### src/rtl/ram_loader.sv
// Byte-stream loader for the data RAM: packs bytes little-endian into words and
// writes them to consecutive addresses, tracking progress, completion and checksum.
module ram_loader #(
    parameter int ADDR_WIDTH = 6,
    parameter int DATA_WIDTH = 16,
    parameter int LOAD_WORDS = 1 << ADDR_WIDTH
) (
    input  logic                  clk,
    input  logic                  rst,
    input  logic                  start,
    input  logic                  abort,
    input  logic [7:0]            byte_in,
    input  logic                  byte_valid,
    output logic                  byte_ready,
    output logic [ADDR_WIDTH-1:0] ram_addr,
    output logic [DATA_WIDTH-1:0] ram_data,
    output logic                  ram_we,
    output logic                  busy,
    output logic                  done,
    output logic [ADDR_WIDTH:0]   words_loaded,
    output logic [DATA_WIDTH-1:0] checksum
);

    localparam int BYTES_PER_WORD = DATA_WIDTH / 8;
    localparam int CNT_WIDTH      = (BYTES_PER_WORD > 1) ? $clog2(BYTES_PER_WORD) : 1;
    localparam logic [CNT_WIDTH-1:0]  LAST_IDX   = CNT_WIDTH'(BYTES_PER_WORD - 1);
    localparam logic [ADDR_WIDTH:0]   LOAD_COUNT = (ADDR_WIDTH + 1)'(LOAD_WORDS);

    typedef enum logic [1:0] {
        IDLE,
        COLLECT,
        WRITE
    } state_t;

    state_t                state;
    state_t                state_next;
    logic [CNT_WIDTH-1:0]  byte_cnt;
    logic [DATA_WIDTH-1:0] asm_word;
    logic [DATA_WIDTH-1:0] word_next;
    logic [ADDR_WIDTH:0]   words_inc;
    logic                  accept;
    logic                  last_byte;

    assign byte_ready = (state == COLLECT);
    assign busy       = (state != IDLE);
    assign accept     = byte_ready && byte_valid;
    assign last_byte  = (byte_cnt == LAST_IDX);
    assign words_inc  = words_loaded + 1'b1;

    // Assembly register with the incoming byte merged into its lane.
    always_comb begin
        word_next                   = asm_word;
        word_next[8*byte_cnt +: 8]  = byte_in;
    end

    always_comb begin
        // NOTE: default first so every path assigns state_next and no latch is inferred.
        state_next = state;
        case (state)
            IDLE:    if (start) state_next = COLLECT;
            COLLECT: begin
                if (abort)                      state_next = IDLE;
                else if (accept && last_byte)   state_next = WRITE;
            end
            WRITE: begin
                if (abort || words_inc == LOAD_COUNT) state_next = IDLE;
                else                                  state_next = COLLECT;
            end
            default: state_next = IDLE;
        endcase
    end

    always_ff @(posedge clk or posedge rst) begin
        if (rst) begin
            state <= IDLE;
        end else begin
            // NOTE: non-blocking so every register samples pre-edge values of the others.
            state <= state_next;
        end
    end

    // ram_we is raised on entry to WRITE so it is high exactly for the WRITE cycle.
    always_ff @(posedge clk or posedge rst) begin
        if (rst) begin
            byte_cnt     <= '0;
            asm_word     <= '0;
            ram_addr     <= '0;
            ram_data     <= '0;
            ram_we       <= 1'b0;
            done         <= 1'b0;
            words_loaded <= '0;
            checksum     <= '0;
        end else begin
            ram_we <= 1'b0;
            case (state)
                IDLE: begin
                    if (start) begin
                        byte_cnt     <= '0;
                        asm_word     <= '0;
                        done         <= 1'b0;
                        words_loaded <= '0;
                        checksum     <= '0;
                    end
                end
                COLLECT: begin
                    if (!abort && accept) begin
                        if (last_byte) begin
                            ram_we   <= 1'b1;
                            ram_addr <= words_loaded[ADDR_WIDTH-1:0];
                            ram_data <= word_next;
                            byte_cnt <= '0;
                            asm_word <= '0;
                        end else begin
                            asm_word <= word_next;
                            byte_cnt <= byte_cnt + CNT_WIDTH'(1);
                        end
                    end
                end
                WRITE: begin
                    checksum     <= checksum + ram_data;
                    words_loaded <= words_inc;
                    byte_cnt     <= '0;
                    if (!abort && words_inc == LOAD_COUNT) done <= 1'b1;
                end
                default: ;
            endcase
        end
    end

endmodule

### config.mk
export PLATFORM = ihp-sg13g2
export DESIGN_NAME = ram_loader
export DESIGN_NICKNAME = d
export VERILOG_FILES = /design/src/rtl/ram_loader.sv
export SDC_FILE = /design/constraint.sdc
export NUM_CORES = 1
export LEC_CHECK = 0
export BUFFER_PORTS_ARGS = -buffer_cell sg13g2_buf_1
export CORE_ASPECT_RATIO = 1.1
export CORE_MARGIN = 18
export CORE_UTILIZATION = 50
export CTS_BUF_LIST = sg13g2_buf_16
export DETAILED_ROUTE_END_ITERATION = 8
export GPL_TIMING_DRIVEN = 0
export PLACE_DENSITY = 0.75
export SLEW_MARGIN = 20
export SYNTH_ARGS = -nofsm -noshare
export SYNTH_HDL_FRONTEND = slang
export SYNTH_SLANG_ARGS = --single-unit
### constraint.sdc
create_clock -name clk -period 3.58 [get_ports clk]
set_input_delay 0.895 -clock clk [delete_from_list [all_inputs] [get_ports clk]]
set_output_delay 0.895 -clock clk [all_outputs]
set_load 0.05 [all_outputs]
==> results of run 1 <==
kinds of logic (layout without fill, tap and decap cells):
logic type | count (synthesis) | count (layout)
AO/OA/AOI/OAI | 93 | 93
XOR/XNOR | 12 | 12
buffers and inverters | 42 | 148
flip-flops | 58 | 58
multiplexers | 12 | 12
AND/OR/NAND/NOR | 132 | 132
report_power, final:
part	internal (W)	total (W)	switching [W]
logic	0.000129	0.000442	0.000312
registers	0.00104	0.00112	0.0000775
clock network	0.000687	0.000931	0.000244
total	0.00186	0.00249	0.000633
sequential cells by signal, indices dropped and copies added, names as in the netlist, 2 cells and up:
register      count
ram_data         16
checksum         16
words_loaded      7
state             2
ram_addr          6
asm_word          8
area by class of cell:
cell class,count,area (µm²),area share (%)
Clock inverter,6,32.7,0.469
Inverter,30,163,2.34
Sequential cell,58,2840,40.8
Timing Repair Buffer,83,602,8.65
Buffer,12,94.3,1.35
Multi-Input combinational cell,249,2460,35.3
Clock buffer,17,771,11.1
worst max-delay path, delay by kind of cell, from the launching register on:
family | cells | cell delay, ps
buffers and inverters | 4 | 710
DFF | 1 | 160
and+or+nand+nor | 1 | 130
cell usage in the layout (no fill, tap or decap), drive strengths merged, types with 2 or more instances in the layout:
cell type and instances:
a221oi 3, xor2 5, nand3 19, buf 112, nand2 42, inv 36
or3 2, and2 8, nor3 10, o21ai 57, a22oi 8, or2 5
mux2 12, nor2 20, xnor2 7, nor2b 3, dfrbpq 58, a21o 10
a21oi 15, and3 4, nand4 6, nand3b 9, nand2b 3
metrics by stage:
step | hold WS, ps | util, %
floorplan | 281 | -
global placement | 277 | 54.9
detailed placement | 278 | 56.3
CTS | 290 | 63.7
global route | 300 | 63.7
finish | 289 | 63.7
metal layers:
layer	vias up	wire length, µm
Metal1	1465	-
Metal4	0	570
Metal5	-	0
Metal3	87	5110
Metal2	1298	6380
how the worst max path moves through the flow:
stage,start,to,slack (ps),cells after the start
6_report,state[0],byte_ready,1470,5
5_1_grt,ram_data[0],checksum[15],1320,11
4_1_cts,state[0],byte_ready,1460,5
3_5_place_dp,start,byte_cnt,1420,6
3_3_place_gp,rst,checksum[14],1010,2
2_1_floorplan,rst,asm_word[0],1460,1
==> results.json, run 1 <==
{
  "power.leakage_nw": 298,
  "yosysMostFrequentCell": "dfrbpq_1",
  "fin_setup_tns_ps": 0,
  "grt_util_all_layers_pct": 8.77,
  "wl_um": 12100,
  "synthMuxAreaShare_pct": 3.92,
  "initial_core_util_pct": 50.8,
  "path_clk_slew_ps": 20,
  "rrSetupSlack_ps": 1490,
  "status": "finished, violations left",
  "finalNonFillerCells": 455,
  "grt_use_metal4_pct": 0.0227,
  "fin_crit_ps": 2110,
  "crit_path_start_kind": "flip-flop",
  "violations": "fanout limit",
  "crit_type": "reg2out",
  "drv_fanout": 1,
  "grt_max_degree": 17,
  "drc": 0,
  "cts_setup_buffers": 0,
  "placed_cell_area_um2": 6160,
  "syn_nets": 362,
  "grt_pass1_wl_um": 19000,
  "area_delta_synth_final_pct": 25.3,
  "dieArea_um2": 20000,
  "drt_pass1_iterations": 4,
  "hp-start": "ram_addr[5]",
  "ys_ff_latch": 58,
  "grt_busiest_layer": "Metal2",
  "synth_comb_area_leader": "simple AND/OR/NAND/NOR gates",
  "cts_sinks": 58,
  "gp_congestion": 0.503,
  "synth.top_cell.area_share_pct": 51.1,
  "pre_cts_ws_ps": 1420,
  "clkLatencyLatePin_ps": 220,
  "tightestPinTransition_ps": 480,
  "hold_viol_final": 0,
  "clock_skew_ps": 8.70,
  "portBuffers": 61,
  "critPathMaxFanout": 8,
  "wl_per_cell_um": 26.5,
  "ys_top_cells_by_area": "dfrbpq_1, o21ai_1, nand2_1",
  "ir_drop_uv": 3680,
  "endpoint_kind": "primary output",
  "worstReg2RegEnd": "checksum[15]",
  "synth-xor-area-share_pct": 3.13,
  "numPlacedInstances": 432,
  "power_density_nw_per_um2": 358,
  "drtIter0Drc": 186,
  "vias": 2850,
  "crit_slowest_cell": "buf_1",
  "synthFlopType": "dfrbpq_1",
  "drv_slew": 0,
  "hold_depth": 2,
  "crit_path_max_incr_delay_ps": 240,
  "layout_setup_ws_ps": 1470,
  "drive_gt1_share_pct": 4.40,
  "max_freq_ghz": 0.473,
  "fin_crit_sh_pct": 59.1,
  "r2r-start": "ram_data[0]",
  "die_x_um": 137,
  "yosys_warnings": 1,
  "grt_pass1_vias": 2779,
  "die_h_um": 147,
  "core-area_um2": 10900,
  "ys_top_cells_by_count": "dfrbpq_1, o21ai_1, nand2_1",
  "numCtsBuffers": 17,
  "synth_compound_area_share_pct": 16.4,
  "r2r_cells": 11,
  "hp-class": "reg2reg",
  "worstPathRequired_ps": 2680,
  "cts_resized": 0,
  "io_pins": 62,
  "layout.nets": 464,
  "finalSetupViolCount": 0,
  "min_to": "ram_addr[5]",
  "arrival_ps": 1220,
  "hpwl_um": 9110,
  "synth_simple_gate_area_share_pct": 20.8,
  "avgSynthCellArea_um2": 15.9,
  "viasPerCell": 6.26,
  "p_total_w": 0.00249,
  "ys_types": 27,
  "antenna_left": 0,
  "num_tap_cells": 0,
  "grt_use_metal3_pct": 12.9,
  "cts_root_buf": "buf_16",
  "h-tree-depth": 4,
  "relSlewSlack_pct": 80.9,
  "antenna_found_initial": 0,
  "maxCapViolations": 0,
  "num-fill-cells": 537,
  "cts_tree": "done",
  "synth_area_um2": 5560,
  "row_count": 29,
  "antennaDiodeCount": 0,
  "path_cells": "buf_1, buf_1, inv_1, nor2_1, buf_1",
  "stdcell_area_um2": 6970,
  "syn-instance-count": 349,
  "use_metal2_pct": 23.1,
  "rsz0062_at_grt": "false",
  "cts-hold-fix-buffers": 0,
  "path_common_cell": "buf_1",
  "ys_seq_area_share_pct": 51.1,
  "grt_overflow": 0,
  "synth_largest_area_cell": "dfrbpq_1",
  "cts_buffer_depth": 2
}
No activity file was read; power rests on OpenSTA's default activity.
==> inputs of run 2 (changes only) <==
Clock period 3.58 ns to 2.1 ns, I/O delays scaled along.
==> run 2 against run 1 <==
Effect of this change:
- the flow still finishes with violations (fanout limit)
- critical path depth up 6
- sequential cell count did not move
- final cell count up 1.1%
- die area did not move
- sequential share of layout area shrank 0.25 points
- worst hold slack barely moved
- largest cell class unchanged
- largest power group unchanged
- highest routed layer unchanged
==> results.json, run 2 (same netlist as run 1, synthesis figures left out) <==
{
  "endpoint_kind": "flip-flop",
  "row_count": 29,
  "fin_crit_sh_pct": 93.2,
  "portBuffers": 61,
  "drv_fanout": 1,
  "vias": 2888,
  "crit_path_max_incr_delay_ps": 250,
  "die_h_um": 147,
  "drtIter0Drc": 164,
  "fin_crit_ps": 1960,
  "grt_pass1_vias": 2779,
  "h-tree-depth": 4,
  "wl_per_cell_um": 26.3,
  "ir_drop_uv": 6270,
  "worstPathRequired_ps": 2180,
  "io_pins": 62,
  "antenna_found_initial": 0,
  "utilization_pct": 64.1,
  "grt_util_all_layers_pct": 8.77,
  "cts_buffer_depth": 2,
  "cts_tree": "done",
  "layout_common_cells": "buf_1, o21ai_1, dfrbpq_1",
  "grt_max_degree": 17,
  "wl_um": 12100,
  "crit_slowest_cell": "a221oi_1",
  "power.leakage_nw": 296,
  "viasPerCell": 6.28,
  "arrival_ps": 2040,
  "num_tap_cells": 0,
  "drv_slew": 0,
  "crit_type": "reg2reg",
  "stdcell_area_um2": 7020,
  "whs_ps": 289,
  "fin_setup_tns_ps": 0,
  "hp-class": "reg2reg",
  "die_x_um": 137,
  "dieArea_um2": 20000,
  "drive_gt1_share_pct": 5.22,
  "area_delta_synth_final_pct": 26.2,
  "max_freq_ghz": 0.511,
  "finalSetupViolCount": 0,
  "grt_pass1_wl_um": 19000,
  "critPathMaxFanout": 6,
  "gp_congestion": 0.503,
  "crit_path_start_kind": "flip-flop",
  "clock_skew_ps": 9.78,
  "power_density_nw_per_um2": 606,
  "cts_root_buf": "buf_16",
  "startpoint": "checksum[0]",
  "hpwl_um": 9110,
  "path_clk_slew_ps": 20,
  "numCtsBuffers": 17,
  "final_common_cell": "buf_1",
  "p_total_w": 0.00425,
  "r2r-start": "checksum[0]",
  "initial_core_util_pct": 50.8,
  "violations": "fanout limit",
  "relSlewSlack_pct": 80.4,
  "placed_cell_area_um2": 6160,
  "drc": 0,
  "num-fill-cells": 531,
  "hold_viol_final": 0,
  "hp-start": "ram_addr[1]",
  "maxCapViolations": 0,
  "cts-hold-fix-buffers": 0,
  "drt_pass1_iterations": 4,
  "grt_overflow": 0,
  "layout.nets": 469,
  "path_common_cell": "a221oi_1",
  "status": "finished, violations left",
  "reg_top3": "checksum (16), ram_data (16), asm_word (8)",
  "antennaDiodeCount": 0,
  "core-area_um2": 10900,
  "antenna_left": 0,
  "path_cells": "a21o_1, a221oi_1, o21ai_1, a221oi_1, nand3b_1, o21ai_1, a21oi_2, nand2b_1, a221oi_1, a21o_1, nand4_1",
  "tightestPinTransition_ps": 491,
  "clkLatencyLatePin_ps": 220,
  "cts_sinks": 58
}
-- run 2: final timing paths --
path                       slack (ps)  cells after the start      endpoint
max                               140                     11  checksum[15]
min reg2reg                       290                      2   ram_addr[1]
max reg2reg                       140                     11  checksum[15]
max in group asynchronous         790                      5   ram_addr[3]
min in group asynchronous         680                      3   asm_word[3]
min                               290                      2   ram_addr[1]
-- run 2: timing repair --
item	CTS	global route
setup endpoints to repair	0	3
setup buffers	0	5
gates resized for setup	0	4
-- run 2: routing by layer --
| layer | up-vias | part of all wire [%] | wire length [µm] | GRT usage (%) |
|---|---|---|---|---|
| Metal1 | 1477 | - | - | - |
| Metal2 | 1313 | 52 | 6320 | 23.1 |
| Metal3 | 98 | 42 | 5080 | 12.9 |
| Metal4 | 0 | 5.6 | 680 | 0.0227 |
| Metal5 | - | 0 | 0 | 0 |
-- run 2: final cells by class --
cell class	count	area [µm²]	share of cell area, %
Buffer	12	94.3	1.34
Inverter	30	163	2.33
Clock inverter	6	32.7	0.465
Clock buffer	17	771	11.0
Sequential cell	58	2840	40.5
Timing Repair Buffer	88	639	9.10
Multi-Input combinational cell	249	2470	35.3
-- run 2: worst max-delay path, delay by kind of cell (launching register included) --
kind,cells,cell delay (ps)
AOI/OAI and AO/OA,8,1240
DFF,1,230
and+or+nand+nor,3,370
-- run 2: report_power, final --
| part | internal [W] | switching [W] |
|---|---|---|
| sequential | 0.00178 | 0.000132 |
| clock | 0.00117 | 0.000415 |
| combinational | 0.000221 | 0.000535 |
| total | 0.00317 | 0.00108 |
-- run 2: stage by stage --
step           cells  setup WS [ps]
5_1_grt          460          -6.15
6_report         460            143
2_1_floorplan    349            183
3_5_place_dp     432           18.5
3_3_place_gp     410           -104
4_1_cts          455           29.4
==> inputs of run 3 (changes only) <==
Clock period 2.1 ns to 2.11 ns, I/O delays scaled along.
==> run 3 against run 2 <==
Effect of this change:
- the run still ends with fanout limit unresolved
- wire length increased by 0.41%
- utilization about the same
- clock skew decreased by 0.76 ps
- critical path depth unchanged
- first-iteration DRC count increased by 21%
- via count decreased by 0.52%
- clock power about the same
- critical path type unchanged
- largest cell class unchanged
==> results.json, run 3 (same netlist as run 1, synthesis figures left out) <==
{
  "status": "finished, violations left",
  "violations": "fanout limit",
  "grt_pass1_wl_um": 19000,
  "antenna_left": 0,
  "h-tree-depth": 4,
  "clock_skew_ps": 9.02,
  "clkLatencyLatePin_ps": 220,
  "wl_per_cell_um": 26.4,
  "cts_root_buf": "buf_16",
  "hold_viol_final": 0,
  "ir_drop_uv": 6240,
  "crit_type": "reg2reg",
  "worstPathRequired_ps": 2190,
  "fin_setup_tns_ps": 0,
  "antenna_found_initial": 0,
  "finalSetupViolCount": 0,
  "drv_fanout": 1,
  "power_density_nw_per_um2": 603,
  "arrival_ps": 2050,
  "gp_congestion": 0.503,
  "endpoint_kind": "flip-flop",
  "cts_buffer_depth": 2,
  "grt_util_all_layers_pct": 8.77,
  "core-area_um2": 10900,
  "dieArea_um2": 20000,
  "antennaDiodeCount": 0,
  "drc": 0,
  "area_delta_synth_final_pct": 26.2,
  "initial_core_util_pct": 50.8,
  "path_clk_slew_ps": 20,
  "die_h_um": 147,
  "hp-class": "reg2reg",
  "rsz0062_at_grt": "false",
  "max_freq_ghz": 0.508,
  "row_count": 29,
  "num_tap_cells": 0,
  "reg_top3": "checksum (16), ram_data (16), asm_word (8)",
  "cts_tree": "done",
  "drive_gt1_share_pct": 4.78,
  "vias": 2873,
  "grt_pass1_vias": 2779,
  "maxCapViolations": 0,
  "whs_ps": 289,
  "wl_um": 12100,
  "hpwl_um": 9110,
  "drtIter0Drc": 199,
  "critPathMaxFanout": 7,
  "layout.nets": 469,
  "fin_crit_sh_pct": 93.3,
  "portBuffers": 61,
  "die_x_um": 137,
  "tightestPinTransition_ps": 482,
  "grt_max_degree": 17,
  "layout_common_cells": "buf_1, dfrbpq_1, o21ai_1",
  "crit_path_start_kind": "flip-flop",
  "drt_pass1_iterations": 4,
  "viasPerCell": 6.25,
  "io_pins": 62,
  "p_total_w": 0.00423,
  "relSlewSlack_pct": 80.8,
  "power.leakage_nw": 296,
  "numCtsBuffers": 17,
  "grt_overflow": 0,
  "final_common_cell": "buf_1",
  "drv_slew": 0,
  "cts_sinks": 58,
  "fin_crit_ps": 1970
}
-- run 3: changes by cell type in the layout (fill, tap and decap cells not counted) --
cell | previous run | this run
dfrbpq_2 | 2 | 0
dfrbpq_1 | 56 | 58
-- run 3: final cells by class --
cell class / count / area [µm²]
clock buffers: 17 / 771
repair buffers: 88 / 639
inverters: 30 / 163
clock inverters: 6 / 32.7
multi-input cells: 249 / 2470
plain buffers: 12 / 94.3
fillers: 532 / 3930
flip-flops and latches: 58 / 2840
-- run 3: power by group --
part | internal, W | switching (W)
sequential | 0.00177 | 0.000131
combinational | 0.000220 | 0.000534
clock | 0.00117 | 0.000414
-- run 3: repair_timing --
item,4_1_cts,5_1_grt
setup endpoints to repair,0,3
setup buffers,0,5
hold buffers,0,0
resized for setup,0,2
-- run 3: worst max-delay path, stage by stage, from the launching register on --
cell	delay (ps)
dfrbpq_1	240
a21o_1	150
a221oi_1	120
o21ai_1	200
a221oi_1	150
nand3b_1	170
o21ai_1	120
a21oi_2	120
nand2b_1	110
a221oi_1	250
a21o_1	130
nand4_1	100
-- run 3: per-layer routing --
| metal | share of wire, % | track usage [%] | wire length, µm | vias to the layer above |
|---|---|---|---|---|
| Metal1 | - | - | - | 1475 |
| Metal2 | 54 | 23.1 | 6540 | 1308 |
| Metal3 | 42 | 12.9 | 5060 | 88 |
| Metal5 | 0.34 | 0 | 41 | - |
| Metal4 | 4.1 | 0.0227 | 495 | 2 |
-- run 3: path summary, 6_finish.rpt --
check / startpoint / to / slack (ps) / depth (start not counted)
min reg2reg: ram_addr[5] / ram_addr[5] / 290 / 2
min: ram_addr[5] / ram_addr[5] / 290 / 2
max: ram_data[0] / checksum[15] / 140 / 11
max in group asynchronous: rst / ram_addr[3] / 800 / 5
min in group asynchronous: rst / asm_word[3] / 680 / 3
max reg2reg: ram_data[0] / checksum[15] / 140 / 11
-- run 3: stage by stage --
step           std cells  util (%)  setup slack (ps)  area (µm²)
5_1_grt              460      64.1              3.85        7020
3_5_place_dp         432      56.3              28.5        6160
3_3_place_gp         410      54.9             -96.7        6000
2_1_floorplan        349         -               193        5560
4_1_cts              455      63.7              39.4        6970
6_report             460      64.1               141        7020
